==> src/rtl/uart_rx_os.sv <==
`default_nettype none
// ============================================================================
// Module   : uart_rx_os
// Brief    : Oversampling UART receiver with 3-sample majority vote, optional
//            parity, 1/2 stop bits, ready/valid holding register and errors.
// Revision : 1.0 - initial release
// ============================================================================
module uart_rx_os #(
    parameter int DATA_WIDTH  = 8,
    parameter int OVERSAMPLE  = 16,
    parameter int PARITY_MODE = 0,
    parameter int STOP_BITS   = 1
) (
    input  logic                  uart_clk,
    input  logic                  rst_n,
    input  logic                  rx_in,
    output logic [DATA_WIDTH-1:0] rx_data,
    output logic                  rx_valid,
    input  logic                  rx_ready,
    output logic                  parity_err,
    output logic                  frame_err,
    output logic                  overrun_err,
    output logic                  busy
);

    localparam int c_cnt_w = $clog2(OVERSAMPLE);
    localparam int c_idx_w = $clog2(DATA_WIDTH);

    localparam logic [c_cnt_w-1:0] c_mid      = c_cnt_w'(OVERSAMPLE / 2);
    localparam logic [c_cnt_w-1:0] c_mid_m1   = c_cnt_w'(OVERSAMPLE / 2 - 1);
    localparam logic [c_cnt_w-1:0] c_mid_m2   = c_cnt_w'(OVERSAMPLE / 2 - 2);
    localparam logic [c_cnt_w-1:0] c_last_cnt = c_cnt_w'(OVERSAMPLE - 1);
    localparam logic [c_cnt_w-1:0] c_one      = c_cnt_w'(1);
    localparam logic [c_idx_w-1:0] c_last_bit = c_idx_w'(DATA_WIDTH - 1);
    localparam logic               c_last_stop = 1'(STOP_BITS - 1);

    typedef enum logic [2:0] {
        S_IDLE      = 3'd0,
        S_START     = 3'd1,
        S_DATA      = 3'd2,
        S_PARITY    = 3'd3,
        S_STOP      = 3'd4,
        S_WAIT_IDLE = 3'd5
    } state_t;

    state_t                r_state;
    logic                  r_rx_meta;
    logic                  r_rx_s;
    logic [c_cnt_w-1:0]    r_cnt;
    logic [c_idx_w-1:0]    r_bit_idx;
    logic                  r_stop_idx;
    logic                  r_v0;
    logic                  r_v1;
    logic [DATA_WIDTH-1:0] r_shift;
    logic                  r_par_err;
    logic                  r_frm_err;
    logic [DATA_WIDTH-1:0] r_data;
    logic                  r_valid;
    logic                  r_perr_q;
    logic                  r_ferr_q;
    logic                  r_ovr;

    logic w_vote;
    logic w_at_mid;
    logic w_accept;
    logic w_par_exp;
    logic w_frm_final;

    // Third vote sample is the live synchronised line in the MID cycle itself
    assign w_vote      = (r_v0 & r_v1) | (r_v0 & r_rx_s) | (r_v1 & r_rx_s);
    assign w_at_mid    = (r_cnt == c_mid);
    assign w_accept    = r_valid & rx_ready;
    assign w_par_exp   = (PARITY_MODE == 1) ? ~(^r_shift) : (^r_shift);
    assign w_frm_final = r_frm_err | ~w_vote;

    always_ff @(posedge uart_clk) begin
        if (!rst_n) begin
            r_rx_meta  <= 1'b1;
            r_rx_s     <= 1'b1;
            r_state    <= S_IDLE;
            r_cnt      <= '0;
            r_bit_idx  <= '0;
            r_stop_idx <= 1'b0;
            r_v0       <= 1'b1;
            r_v1       <= 1'b1;
            r_shift    <= '0;
            r_par_err  <= 1'b0;
            r_frm_err  <= 1'b0;
            r_data     <= '0;
            r_valid    <= 1'b0;
            r_perr_q   <= 1'b0;
            r_ferr_q   <= 1'b0;
            r_ovr      <= 1'b0;
        end else begin
            r_rx_meta <= rx_in;
            r_rx_s    <= r_rx_meta;
            r_ovr     <= 1'b0;

            if (w_accept) begin
                r_valid <= 1'b0;
            end
            if (r_cnt == c_mid_m2) begin
                r_v0 <= r_rx_s;
            end
            if (r_cnt == c_mid_m1) begin
                r_v1 <= r_rx_s;
            end
            if (r_state != S_IDLE && r_state != S_WAIT_IDLE) begin
                r_cnt <= (r_cnt == c_last_cnt) ? '0 : r_cnt + 1'b1;
            end

            case (r_state)
                S_IDLE: begin
                    // Detection cycle counts as sample 0 of the start bit
                    if (!r_rx_s) begin
                        r_state <= S_START;
                        r_cnt   <= c_one;
                    end
                end
                S_START: begin
                    if (w_at_mid) begin
                        if (w_vote) begin
                            r_state <= S_IDLE;
                            r_cnt   <= '0;
                        end else begin
                            r_state   <= S_DATA;
                            r_bit_idx <= '0;
                            r_par_err <= 1'b0;
                            r_frm_err <= 1'b0;
                        end
                    end
                end
                S_DATA: begin
                    if (w_at_mid) begin
                        r_shift[r_bit_idx] <= w_vote;
                        if (r_bit_idx == c_last_bit) begin
                            r_stop_idx <= 1'b0;
                            r_state    <= (PARITY_MODE != 0) ? S_PARITY : S_STOP;
                        end else begin
                            r_bit_idx <= r_bit_idx + 1'b1;
                        end
                    end
                end
                S_PARITY: begin
                    if (w_at_mid) begin
                        r_par_err  <= (w_vote != w_par_exp);
                        r_stop_idx <= 1'b0;
                        r_state    <= S_STOP;
                    end
                end
                S_STOP: begin
                    if (w_at_mid) begin
                        r_frm_err <= w_frm_final;
                        if (r_stop_idx == c_last_stop) begin
                            // Commit beats the accept-clear above when both happen
                            if (!r_valid || w_accept) begin
                                r_data   <= r_shift;
                                r_perr_q <= r_par_err;
                                r_ferr_q <= w_frm_final;
                                r_valid  <= 1'b1;
                            end else begin
                                r_ovr <= 1'b1;
                            end
                            r_cnt   <= '0;
                            r_state <= w_vote ? S_IDLE : S_WAIT_IDLE;
                        end else begin
                            r_stop_idx <= 1'b1;
                        end
                    end
                end
                S_WAIT_IDLE: begin
                    if (r_rx_s) begin
                        r_state <= S_IDLE;
                    end
                end
                default: begin
                    r_state <= S_IDLE;
                    r_cnt   <= '0;
                end
            endcase
        end
    end

    assign rx_data     = r_data;
    assign rx_valid    = r_valid;
    assign parity_err  = r_perr_q;
    assign frame_err   = r_ferr_q;
    assign overrun_err = r_ovr;
    assign busy        = (r_state != S_IDLE);

endmodule
`default_nettype wire

==> config.mk <==
export PLATFORM = asap7
export DESIGN_NAME = uart_rx_os
export DESIGN_NICKNAME = d
export VERILOG_FILES = /design/src/rtl/uart_rx_os.sv
export SDC_FILE = /design/constraint.sdc
export NUM_CORES = 1
export LEC_CHECK = 0
export BUFFER_PORTS_ARGS = -buffer_cell BUFx4_ASAP7_75t_R
export CAP_MARGIN = 40
export CORE_ASPECT_RATIO = 0.6
export CORE_MARGIN = 1.2
export CORE_UTILIZATION = 50
export CORNER = WC
export DETAILED_ROUTE_END_ITERATION = 8
export GPL_ROUTABILITY_DRIVEN = 0
export PLACE_DENSITY = 0.7
export SLEW_MARGIN = 10
export SYNTH_ARGS = -nofsm -noshare
export SYNTH_HDL_FRONTEND = slang
export SYNTH_SLANG_ARGS = --single-unit
==> constraint.sdc <==
# times in ps, capacitances in fF
create_clock -name uart_clk -period 550 [get_ports uart_clk]
set_input_delay 27.5 -clock uart_clk [delete_from_list [all_inputs] [get_ports uart_clk]]
set_output_delay 27.5 -clock uart_clk [all_outputs]
set_load 5 [all_outputs]
==> key figures, run 1 <==
STA
  – TNS Setup: 0 ps
  – Worst Tran Pin Value: around 130 ps
  – Max Fclk: around 2300 MHz
  – RSZ-0062 raised after global routing: no
  – Worst relative slew slack: roughly 60%
  – Fin crit share: 79.6%
  – Fin. max-slew vios: 0
  – Setup-failing EPs final: 0
  – Setup Skew: 8.17 ps
  – Final Hold Fails: 0
  – Final critical-path required period: ~440 ps

GRT
  – Congestion Overflow GR: 0
  – Vias in the first global route: roughly 1600
  – Largest net degree at the start of global routing: 34
  – Wire length of the first global-routing pass: 716 µm
  – GRT Total Usage: around 5.5%

Setup path
  – Reg2Reg Depth: 6
  – Slowest stage delay, CP: ~110 ps
  – CP Capture Type: register
  – Critical Path Stages: 6
  – Crit-path cells: BUFx2 -> NAND2x1 -> OR5x1 -> OR2x2 -> OAI21x1 -> OA211x2
  – Critical path arrival: a little under 500 ps
  – FF-to-FF End: r_shift[3]$_SDFFE_PN0P_
  – Crit start category: register
  – CP Buf/Inv Count: 1
  – Crit path required time: 609 ps
  – Worst R2R Start: r_state[0]$_SDFFE_PN0P_
  – CP top delay family: simple AND/OR/NAND/NOR gates
  – Critical Path Fanout Max: 9
  – FF-to-FF setup slack: 112 ps
  – Critical path's slowest cell: OR5x1
  – WS Path Type: reg -> reg

Clock tree
  – CTS resizes: 0
  – Skew-Pair Late Insertion Delay: 81 ps
  – CTS Hold Bufs: 5
  – Clock tree sinks: 36
  – CTS tree: built
  – Reg clk slew, reported paths: around 55 ps
  – TritonCTS buffer count: 5
  – Number of H-tree levels: 2
  – Clock Path Buffers: 2
  – CTS Root Cell: BUFx2
  – Post-CTS setup repair buffer count: 0

Synthesis
  – Adder-Cell Fraction of Synth Area: less than 1%
  – Synth area leader: DFFHQNx1
  – Mapped Cells: approximately 230
  – Syn Nets: 230
  – Leading post-synthesis cells by cell area: DFFHQNx1 (36%), OA211x2 (8.9%), NAND2x1 (6.6%)
  – Largest family of logic cells by synthesized area: simple AND/OR/NAND/NOR gates
  – FF+latch count, synth: 36
  – Syn_area_per_cell: about 0.13 µm²
  – Synth Cell Area: slightly below 30 µm²
  – Synth top area share: a little over a third
  – Post-synthesis simple-gate area fraction: around 22%
  – Synth warn: 1
  – XOR/XNOR Fraction of Synth Area: 5.54%
  – Compound-Gate Fraction of Synth Area: 20.2%
  – Sequential share of the synthesized area: 36.3%
  – Synth unique cells: 30

Detailed routing
  – Drt first-iter violations: 38
  – Wirelength, routed: between 400 and 500 µm
  – DRC Markers: 0
  – ANT nets after route: 0
  – Vias per inst: approximately 6.5
  – Drt pass-1 iters: 4
  – DR vias: between 1500 and 2000
  – Routed wire per std cell: roughly 1.6 µm

Finish
  – Share of cells above drive strength 1: 41.5%
  – Fin util: about 55%
  – Inserted Diodes: 0
  – Fill cell count: about 290
  – # nets final: about 230
  – Synth-to-Final Area Change: 4.69%
  – Final instance area: between 30 and 40 µm²

Power and ir drop
  – Total power: ~0.12 mW
  – Seq pwr share: roughly half
  – Net Switching: 0.0283 mW
  – Internal cell power: approximately 0.095 mW
  – Sw Ratio: a little under a quarter
  – Logic pwr share: 9.3%
  – Clk pwr share: 40.2%
  – Cell Pwr Density: 4090 nW/µm²
  – Leak: roughly 450 nW
  – Max VDD drop: around 1600 µV

Floorplanning
  – Core ar.: ~55 µm²
  – # IOs: 17
  – Initial Utilization: a little over half
  – Die width: roughly 12 µm
  – Die Ht: 8.29 µm
  – Die ar.: about 100 µm²
  – Std-Cell Rows: 21

Hold path
  – Worst Hold Class: in -> reg
  – Hold endpoint: overrun_err$_SDFF_PP0_
  – Hold path startpoint: rx_ready
  – Hold depth: 4

Placement
  – Area after DPL: roughly 29 µm²
  – HPWL after DPL: around 330 µm
  – Port bufs: 16

Status
  – Status: completed

Run
  – Max-cap violations: 0
worst max path at each step:
stage | slack (ps) | start | to
after CTS | 114 | r_state[0]$_SDFFE_PN0P_ | r_shift[2]$_SDFFE_PN0P_
final | 112 | r_state[0]$_SDFFE_PN0P_ | r_shift[3]$_SDFFE_PN0P_
after floorplan | 146 | r_state[0]$_SDFFE_PN0P_ | r_shift[4]$_SDFFE_PN0P_
after global placement | 127 | r_state[0]$_SDFFE_PN0P_ | r_shift[6]$_SDFFE_PN0P_
after detailed placement | 121 | r_state[0]$_SDFFE_PN0P_ | r_shift[5]$_SDFFE_PN0P_
after global routing | 96 | r_state[0]$_SDFFE_PN0P_ | r_shift[3]$_SDFFE_PN0P_
Yosys cell counts:
cell and instances:
BUFx12f 1, XOR2x2 1, AO32x1 1, OA211x2 22
BUFx6f 11, AND3x1 7, INVx5 1, OA21x2 12
OR2x4 1, XNOR2x2 9, OR2x2 6, AO21x1 7
AND2x2 5, INVx1 27, AND4x1 2, DFFHQNx1 36
NOR2x1 7, BUFx3 4, AOI21x1 1, MAJx2 2
OAI21x1 9, AND5x1 2, OR5x1 2, AO221x1 1
BUFx2 13, AND4x2 3, OR3x1 8, AND2x4 1
OR4x1 2, NAND2x1 22
power groups by stage:
stage	logic, mW	clock network [mW]	registers, mW
floorplan	0.0112	0	0.0652
global placement	0.0110	0	0.0652
detailed placement	0.0110	0	0.0652
CTS	0.0115	0.0498	0.0626
global route	0.0121	0.0516	0.0627
finish	0.0115	0.0497	0.0626
registers in the layout, summed over array words and instances (netlist names):
name / count
r_v1: 1
r_state: 3
r_cnt: 4
overrun_err: 1
rx_data: 8
r_v0: 1
parity_err: 1
r_par_err: 1
r_frm_err: 1
r_bit_idx: 3
rx_valid: 1
r_rx_s: 1
r_rx_meta: 1
frame_err: 1
r_shift: 8
layer usage:
metal	global-route usage, %	wire length [µm]
M6	0	0
M5	1.60	10
M3	7.80	156
M2	15.6	228
M7	0	0
M4	2.27	39
area by class of cell:
cell class              instances  area, µm²  share of cell area, %
clock buffers                   7       1.01                   3.32
multi-input cells             133       14.0                   46.2
repair buffers                 24       2.22                   7.31
inverters                      28       1.28                   4.23
flip-flops and latches         36       10.5                   34.6
clock inverters                 1     0.0729                  0.241
well taps                      42       1.22                   4.04
through the flow:
step / cells / hold WS, ps / setup slack, ps
4_1_cts: 271 / 8.17 / 114
2_1_floorplan: 226 / 29.7 / 146
5_1_grt: 271 / 6.05 / 96.2
3_3_place_gp: 258 / 67.8 / 127
3_5_place_dp: 258 / 69.0 / 121
6_report: 271 / 7.81 / 112
worst min-delay path, cell delays in order:
cell	delay, ps
BUFx2	19
BUFx4	32
NOR2x1	15
AND3x1	24
placed cells by master (no fill, tap or decap), drive strengths merged, types with 2 or more instances in the layout:
cell and instances:
OR2 7, OA211 22, INV 29, DFFHQN 36
NOR2 7, AND5 2, OR4 2, OR3 8
AO21 7, OA21 12, NAND2 22, XNOR2 9
OAI21 9, AND4 5, AND2 6, AND3 7
MAJ 2, BUF 31, OR5 2
kinds of logic after synthesis:
family / count (synthesis)
and+or+nand+nor: 68
DFF: 36
adders and majority gates: 2
AOI/OAI and AO/OA: 53
buffers and inverters: 57
xor gates and xnor gates: 10
(Power assumes the default switching activity.)
==> run 2, diff against run 1 <==
Settings changed: ABC_AREA set to 1, PLACE_DENSITY 0.7 to 0.73.
Clock period 550 ps to 390 ps, I/O delays scaled along.
==> key figures, run 2 <==
Status
  – Status: completed (unchanged)

Synthesis
  – Mapped Cells: 224 (was 226)
  – Synth top area share: 36.8% (was 36.3%)
  – FF+latch count, synth: 36 (unchanged)
  – FFs w/ async S/R, synth: 0% (unchanged)
  – Most common cell in the netlist: DFFHQNx1 (unchanged)
  – Synth warn: 1 (unchanged)
  – Synth unique cells: 26 (was 30)
  – Synth area leader: DFFHQNx1 (unchanged)
  – Ys flop type: DFFHQNx1 (unchanged)
  – Syn_area_per_cell: 0.127 µm² (was 0.128 µm²)
  – Leading post-synthesis cells by cell area: DFFHQNx1 (37%), AOI21x1 (13%), INVx1 (5.1%) (was DFFHQNx1 (36%), OA211x2 (8.9%), NAND2x1 (6.6%))
  – Post-synthesis simple-gate area fraction: 21.0% (was 21.8%)
  – Sequential share of the synthesized area: 36.8% (was 36.3%)
  – XOR/XNOR Fraction of Synth Area: 5.62% (was 5.54%)
  – Adder-Cell Fraction of Synth Area: 0.460% (was 0.907%)
  – Synth Cell Area: 28.5 µm² (was 28.9 µm²)
  – Compound-Gate Fraction of Synth Area: 27.7% (was 20.2%)
  – Top cells by count, synth: DFFHQNx1 (36), INVx1 (33), AOI21x1 (31) (was DFFHQNx1 (36), INVx1 (27), NAND2x1 (22), OA211x2 (22), BUFx2 (13))
  – Largest family of logic cells by synthesized area: compound AO/OA/AOI/OAI gates (was simple AND/OR/NAND/NOR gates)
  – Syn Nets: 228 (was 230)

STA
  – RSZ-0062 raised after global routing: no (unchanged)
  – TNS Setup: 0 ps (unchanged)
  – Fin. max-slew vios: 0 (unchanged)
  – Final Hold Fails: 0 (unchanged)
  – Worst Tran Pin Value: 231 ps (was 127 ps)
  – Final WS setup: 16.5 ps (was 112 ps)
  – Worst hold margin: 8.49 ps (was 7.81 ps)
  – Setup Skew: 7.52 ps (was 8.17 ps)
  – Final critical-path required period: 374 ps (was 438 ps)
  – Worst relative slew slack: 27.7% (was 60.2%)
  – Fin crit share: 95.8% (was 79.6%)
  – Max Fclk: 2680 MHz (was 2280 MHz)
  – Setup-failing EPs final: 0 (unchanged)

Finish
  – Share of cells above drive strength 1: 35.1% (was 41.5%)
  – Fin util: 59.9% (was 54.7%)
  – Inserted Diodes: 0 (unchanged)
  – Synth-to-Final Area Change: 15.1% (was 4.69%)
  – # nets final: 262 (was 232)
  – Non-Filler Instances: 301 (was 271)
  – Most frequent cells in the layout: DFFHQNx1 (36), INVx1 (33), AOI21x1 (31) (was DFFHQNx1 (36), INVx1 (27), NAND2x1 (22), OA211x2 (22), BUFx4 (16))
  – Commonest non-fill, non-tap cell in the layout: DFFHQNx1 (unchanged)
  – Final instance area: 32.8 µm² (was 30.3 µm²)

Setup path
  – FF-to-FF setup slack: 16 ps (was 112 ps)
  – Critical path arrival: 431 ps (was 496 ps)
  – Critical Path Fanout Max: 5 (was 9)
  – Reg2Reg Depth: 7 (was 6)
  – Crit path required time: 447 ps (was 609 ps)
  – Most frequent cell on the critical path: NOR2x1
  – Crit-path cells: INVx2 -> AND3x2 -> NOR2x1 -> NAND2x2 -> NOR2x1 -> XOR2x2 -> NOR2x1 (was BUFx2 -> NAND2x1 -> OR5x1 -> OR2x2 -> OAI21x1 -> OA211x2)
  – FF-to-FF End: r_cnt[3]$_SDFF_PN0_ (was r_shift[3]$_SDFFE_PN0P_)
  – CP Buf/Inv Count: 1 (unchanged)
  – Crit start category: register (unchanged)
  – WS Path Type: reg -> reg (unchanged)
  – CP Capture Type: register (unchanged)
  – Worst R2R Start: r_state[0]$_SDFFE_PN0P_ (unchanged)
  – CP top delay family: simple AND/OR/NAND/NOR gates (unchanged)
  – Slowest stage delay, CP: 113 ps (was 110 ps)
  – Critical path's slowest cell: DFFHQNx1 (was OR5x1)

GRT
  – Congestion Overflow GR: 0 (unchanged)
  – Wire length of the first global-routing pass: 764 µm (was 716 µm)
  – Largest net degree at the start of global routing: 18 (was 34)
  – Vias in the first global route: 1620 (was 1566)
  – GRT Total Usage: 5.86% (was 5.50%)

Floorplanning
  – Die ar.: 100 µm² (was 101 µm²)
  – Initial Utilization: 52.1% (was 52.2%)
  – Core ar.: 54.8 µm² (was 55.4 µm²)
  – # IOs: 17 (unchanged)
  – Std-Cell Rows: 21 (unchanged)
  – Die width: 12.2 µm (about the same)
  – Die Ht: 8.25 µm (was 8.29 µm)

Power and ir drop
  – Cell Pwr Density: 6420 nW/µm² (was 4090 nW/µm²)
  – Leak: 470 nW (was 448 nW)
  – Sw Ratio: 33.2% (was 22.9%)
  – Max VDD drop: 2560 µV (was 1570 µV)
  – Logic pwr share: 30.8% (was 9.3%)
  – Seq pwr share: 45.3% (was 50.6%)
  – Net Switching: 0.0699 mW (was 0.0283 mW)
  – Total power: 0.211 mW (was 0.124 mW)
  – Internal cell power: 0.140 mW (was 0.0950 mW)
  – Clk pwr share: 23.9% (was 40.2%)

Hold path
  – Hold depth: 3 (was 4)
  – Hold path startpoint: rx_in (was rx_ready)
  – Hold endpoint: r_rx_meta$_SDFF_PN1_ (was overrun_err$_SDFF_PP0_)
  – Worst Hold Class: in -> reg (unchanged)

Clock tree
  – Number of H-tree levels: 2 (unchanged)
  – Clock Path Buffers: 2 (unchanged)
  – CTS tree: built (unchanged)
  – CTS Root Cell: BUFx2 (unchanged)
  – Skew-Pair Late Insertion Delay: 78 ps (was 81 ps)
  – Clock tree sinks: 36 (unchanged)
  – Reg clk slew, reported paths: 53 ps (was 55 ps)
  – TritonCTS buffer count: 5 (unchanged)

Detailed routing
  – Wirelength, routed: 463 µm (was 435 µm)
  – DR vias: 1880 (was 1756)
  – Drt first-iter violations: 34 (was 38)
  – ANT nets after route: 0 (unchanged)
  – Drt pass-1 iters: 3 (was 4)
  – Vias per inst: 6.25 (was 6.48)
  – DRC Markers: 0 (unchanged)
  – Routed wire per std cell: 1.54 µm (was 1.61 µm)

Placement
  – Worst slack at placement: 8.31 ps (was 121 ps)
  – Area after DPL: 31.3 µm² (was 28.9 µm²)
  – HPWL after DPL: 356 µm (was 327 µm)
  – Port bufs: 16 (unchanged)
  – Placed insts: 283 (was 258)

Run
  – Max-cap violations: 0 (unchanged)
run 2: power by group through the flow:
stage / registers (mW) / logic (mW) / clock network (mW)
floorplan: 0.0999 / 0.0508 / 0
global placement: 0.100 / 0.0605 / 0
detailed placement: 0.100 / 0.0605 / 0
CTS: 0.0964 / 0.0612 / 0.0509
global route: 0.0959 / 0.0683 / 0.0540
finish: 0.0955 / 0.0648 / 0.0503
run 2: cells by family (layout without fill, tap and decap cells):
kind of cell / Yosys count / count (layout)
flip-flops: 36 / 36
AO/OA/AOI/OAI: 73 / 73
AND/OR/NAND/NOR: 59 / 60
buffers and inverters: 45 / 79
XOR/XNOR: 10 / 10
adder cells (fa/ha/maj): 1 / 1
run 2: worst max-delay path by stage:
stage | slack (ps) | cells after the start | to | startpoint
after CTS | 7 | 7 | rx_data[2]$_SDFFE_PN0P_ | r_state[2]$_SDFFE_PN0P_
after global placement | 8 | 7 | rx_data[2]$_SDFFE_PN0P_ | r_state[2]$_SDFFE_PN0P_
after global routing | 0.9 | 8 | r_state[2]$_SDFFE_PN0P_ | r_state[2]$_SDFFE_PN0P_
final | 16 | 7 | r_cnt[3]$_SDFF_PN0_ | r_state[0]$_SDFFE_PN0P_
after detailed placement | 8 | 7 | rx_data[2]$_SDFFE_PN0P_ | r_state[2]$_SDFFE_PN0P_
after floorplan | 26 | 8 | rx_data[1]$_SDFFE_PN0P_ | r_cnt[1]$_SDFF_PN0_
run 2: metal layers:
layer	wire length, µm	up-vias	GRT usage, %
M1	-	790	-
M2	233	1012	16.6
M3	189	69	9.03
M4	33	9	1.82
M5	7	0	1.36
M6	0	0	0
M7	0	-	0
run 2: timing repair:
item,in CTS,in global routing
hold buffers,4,0
endpoints found under the setup margin,5,13
setup buffers,0,4
resized for setup,1,2
cloned,0,2
hold endpoints to repair,10,0
run 2: worst reg2reg max path, delay by kind of cell (launching register included):
family,cells,stage delay [ps]
flip-flops,1,113
XOR/XNOR,1,45
AND/OR/NAND/NOR,5,163
buffers and inverters,1,33
run 2: layout make-up:
| type | instances | area [µm²] |
|---|---|---|
| Timing Repair inverter | 1 | 0.0729 |
| Tap cell | 42 | 1.22 |
| Sequential cell | 36 | 10.5 |
| Timing Repair Buffer | 30 | 2.68 |
| Clock inverter | 1 | 0.0729 |
| Clock buffer | 7 | 0.642 |
| Multi-Input combinational cell | 144 | 15.7 |
| Fill cell | 294 | 22.0 |
| Inverter | 40 | 1.92 |
==> run 3, diff against run 2 <==
Settings changed: PLACE_DENSITY 0.73 to 0.7.
Clock period 390 ps to 440 ps, I/O delays scaled along.
==> key figures, run 3 (synthesis gave the netlist of run 2 again) <==
Status
  – Status: completed (unchanged)

Power and ir drop
  – Max VDD drop: 2680 µV (was 2560 µV)
  – Cell Pwr Density: 6030 nW/µm² (was 6420 nW/µm²)
  – Leak: 458 nW (was 470 nW)
  – Total power: 0.194 mW (was 0.211 mW)

STA
  – Max Fclk: 2490 MHz (was 2680 MHz)
  – Final WS setup: 37.7 ps (was 16.5 ps)
  – Worst Tran Pin Value: 229 ps (was 231 ps)
  – Fin. max-slew vios: 0 (unchanged)
  – Fin crit share: 91.4% (was 95.8%)
  – Setup-failing EPs final: 0 (unchanged)
  – Setup Skew: 7.67 ps (was 7.52 ps)
  – RSZ-0062 raised after global routing: no (unchanged)
  – TNS Setup: 0 ps (unchanged)
  – Final Hold Fails: 0 (unchanged)
  – Worst hold margin: 8.97 ps (was 8.49 ps)
  – Worst relative slew slack: 28.6% (was 27.7%)
  – Final critical-path required period: 402 ps (was 374 ps)

Setup path
  – FF-to-FF setup slack: 38 ps (was 16 ps)
  – Critical Path Fanout Max: 11 (was 5)
  – Worst R2R Start: r_state[2]$_SDFFE_PN0P_ (was r_state[0]$_SDFFE_PN0P_)
  – Slowest stage delay, CP: 111 ps (was 113 ps)
  – Most frequent cell on the critical path: INVx2 (was NOR2x1)
  – Crit-path cells: INVx2 -> AND3x1 -> AND2x4 -> INVx4 -> NOR2x2 -> INVx2 -> AOI21x1 (was INVx2 -> AND3x2 -> NOR2x1 -> NAND2x2 -> NOR2x1 -> XOR2x2 -> NOR2x1)
  – Critical path's slowest cell: DFFHQNx1 (unchanged)
  – Crit start category: register (unchanged)
  – Critical path arrival: 461 ps (was 431 ps)
  – CP top delay family: simple AND/OR/NAND/NOR gates (unchanged)
  – Critical Path Stages: 7 (unchanged)
  – Crit path required time: 499 ps (was 447 ps)
  – FF-to-FF End: rx_data[0]$_SDFFE_PN0P_ (was r_cnt[3]$_SDFF_PN0_)
  – Reg2Reg Depth: 7 (unchanged)
  – CP Capture Type: register (unchanged)
  – WS Path Type: reg -> reg (unchanged)
  – CP Buf/Inv Count: 3 (was 1)

Finish
  – Fin util: 58.8% (was 59.9%)
  – Inserted Diodes: 0 (unchanged)
  – Commonest non-fill, non-tap cell in the layout: DFFHQNx1 (unchanged)
  – Most frequent cells in the layout: DFFHQNx1 (36), INVx1 (33), AOI21x1 (31) (unchanged)
  – # nets final: 251 (was 262)
  – Synth-to-Final Area Change: 13.0% (was 15.1%)
  – Share of cells above drive strength 1: 32.7% (was 35.1%)
  – Non-Filler Instances: 290 (was 301)
  – Fill cell count: 296 (was 294)
  – Final instance area: 32.2 µm² (was 32.8 µm²)

Floorplanning
  – Die Ht: 8.25 µm (unchanged)
  – Std-Cell Rows: 21 (unchanged)
  – Core ar.: 54.8 µm² (unchanged)
  – Initial Utilization: 52.1% (unchanged)
  – Die ar.: 100 µm² (unchanged)
  – # IOs: 17 (unchanged)
  – Die width: 12.2 µm (unchanged)

Placement
  – Port bufs: 16 (unchanged)
  – Area after DPL: 31.0 µm² (was 31.3 µm²)
  – Worst slack at placement: 50.0 ps (was 8.31 ps)
  – Placed insts: 278 (was 283)
  – HPWL after DPL: 350 µm (was 356 µm)

Detailed routing
  – Routed wire per std cell: 1.51 µm (was 1.54 µm)
  – M3 wire length: 172 µm (was 189 µm)
  – Drt first-iter violations: 25 (was 34)
  – ANT nets after route: 0 (unchanged)
  – DRC Markers: 0 (unchanged)
  – Wirelength, routed: 437 µm (was 463 µm)
  – DR vias: 1765 (was 1880)
  – Drt pass-1 iters: 3 (unchanged)
  – M4 wire len: 27 µm (was 33 µm)
  – M2 WL: 228 µm (was 233 µm)
  – Vias per inst: 6.09 (was 6.25)

Hold path
  – Hold depth: 3 (unchanged)
  – Hold endpoint: r_rx_meta$_SDFF_PN1_ (unchanged)
  – Hold path startpoint: rx_in (unchanged)
  – Worst Hold Class: in -> reg (unchanged)

Run
  – Max-cap violations: 0 (unchanged)

GRT
  – Vias in the first global route: 1656 (was 1620)
  – GRT Total Usage: 5.83% (was 5.86%)
  – Congestion Overflow GR: 0 (unchanged)
  – Largest net degree at the start of global routing: 18 (unchanged)
  – Wire length of the first global-routing pass: 751 µm (was 764 µm)

Clock tree
  – Number of H-tree levels: 2 (unchanged)
  – CTS resizes: 0 (was 1)
  – Reg clk slew, reported paths: 50 ps (was 53 ps)
  – CTS tree: built (unchanged)
  – Clock Path Buffers: 2 (unchanged)
  – Post-CTS setup repair buffer count: 0 (unchanged)
  – TritonCTS buffer count: 5 (unchanged)
  – Skew-Pair Late Insertion Delay: 80 ps (was 78 ps)
  – CTS Hold Bufs: 3 (was 4)
  – Clock tree sinks: 36 (unchanged)
  – CTS Root Cell: BUFx2 (unchanged)
run 3: cell types whose count changed in the layout (fill, tap and decap cells not counted):
cell    delta
BUFx2      -7
BUFx3      -2
INVx3      -2
BUFx10     -1
BUFx24     +1
BUFx4f     +1
INVx2      +1
INVx4      -1
NOR2x1     -1
run 3: power breakdown:
group | leakage (nW) | total, mW | internal (mW) | switching (mW)
Sequential | 93.9 | 0.0858 | 0.0810 | 0.00470
Clock | 17.4 | 0.0574 | 0.0318 | 0.0257
Combinational | 346 | 0.0511 | 0.0207 | 0.0301
Total | 458 | 0.194 | 0.133 | 0.0604
run 3: cell type report:
type                       count  area (µm²)  share of cell area (%)
clock buffer                   8       0.991                    3.08
tap                           42        1.22                    3.80
multi-input combinational    143        15.6                    48.5
inverter                      40        1.90                    5.88
sequential                    36        10.5                    32.6
timing repair buffer          21        2.00                    6.20
run 3: per-layer routing:
layer	GRT usage, %	part of all wire [%]
M4	2.68	6.2
M3	8.99	39
M5	1.31	1.8
M7	0	0
M2	15.7	52
M6	0	0
run 3: worst register-to-register path: stages, from the launching register on:
cell and delay [ps]:
DFFHQNx1 111, INVx2 40, AND3x1 63, AND2x4 43, INVx4 14, NOR2x2 35
INVx2 51, AOI21x1 27
run 3: how the worst max path moves through the flow:
stage	startpoint	endpoint	slack, ps
finish	r_state[2]$_SDFFE_PN0P_	rx_data[0]$_SDFFE_PN0P_	38
global route	r_state[2]$_SDFFE_PN0P_	rx_data[0]$_SDFFE_PN0P_	24
CTS	r_state[2]$_SDFFE_PN0P_	rx_data[0]$_SDFFE_PN0P_	40
detailed placement	r_state[2]$_SDFFE_PN0P_	rx_data[0]$_SDFFE_PN0P_	50
global placement	r_state[2]$_SDFFE_PN0P_	rx_data[2]$_SDFFE_PN0P_	51
floorplan	r_cnt[1]$_SDFF_PN0_	rx_data[1]$_SDFFE_PN0P_	76
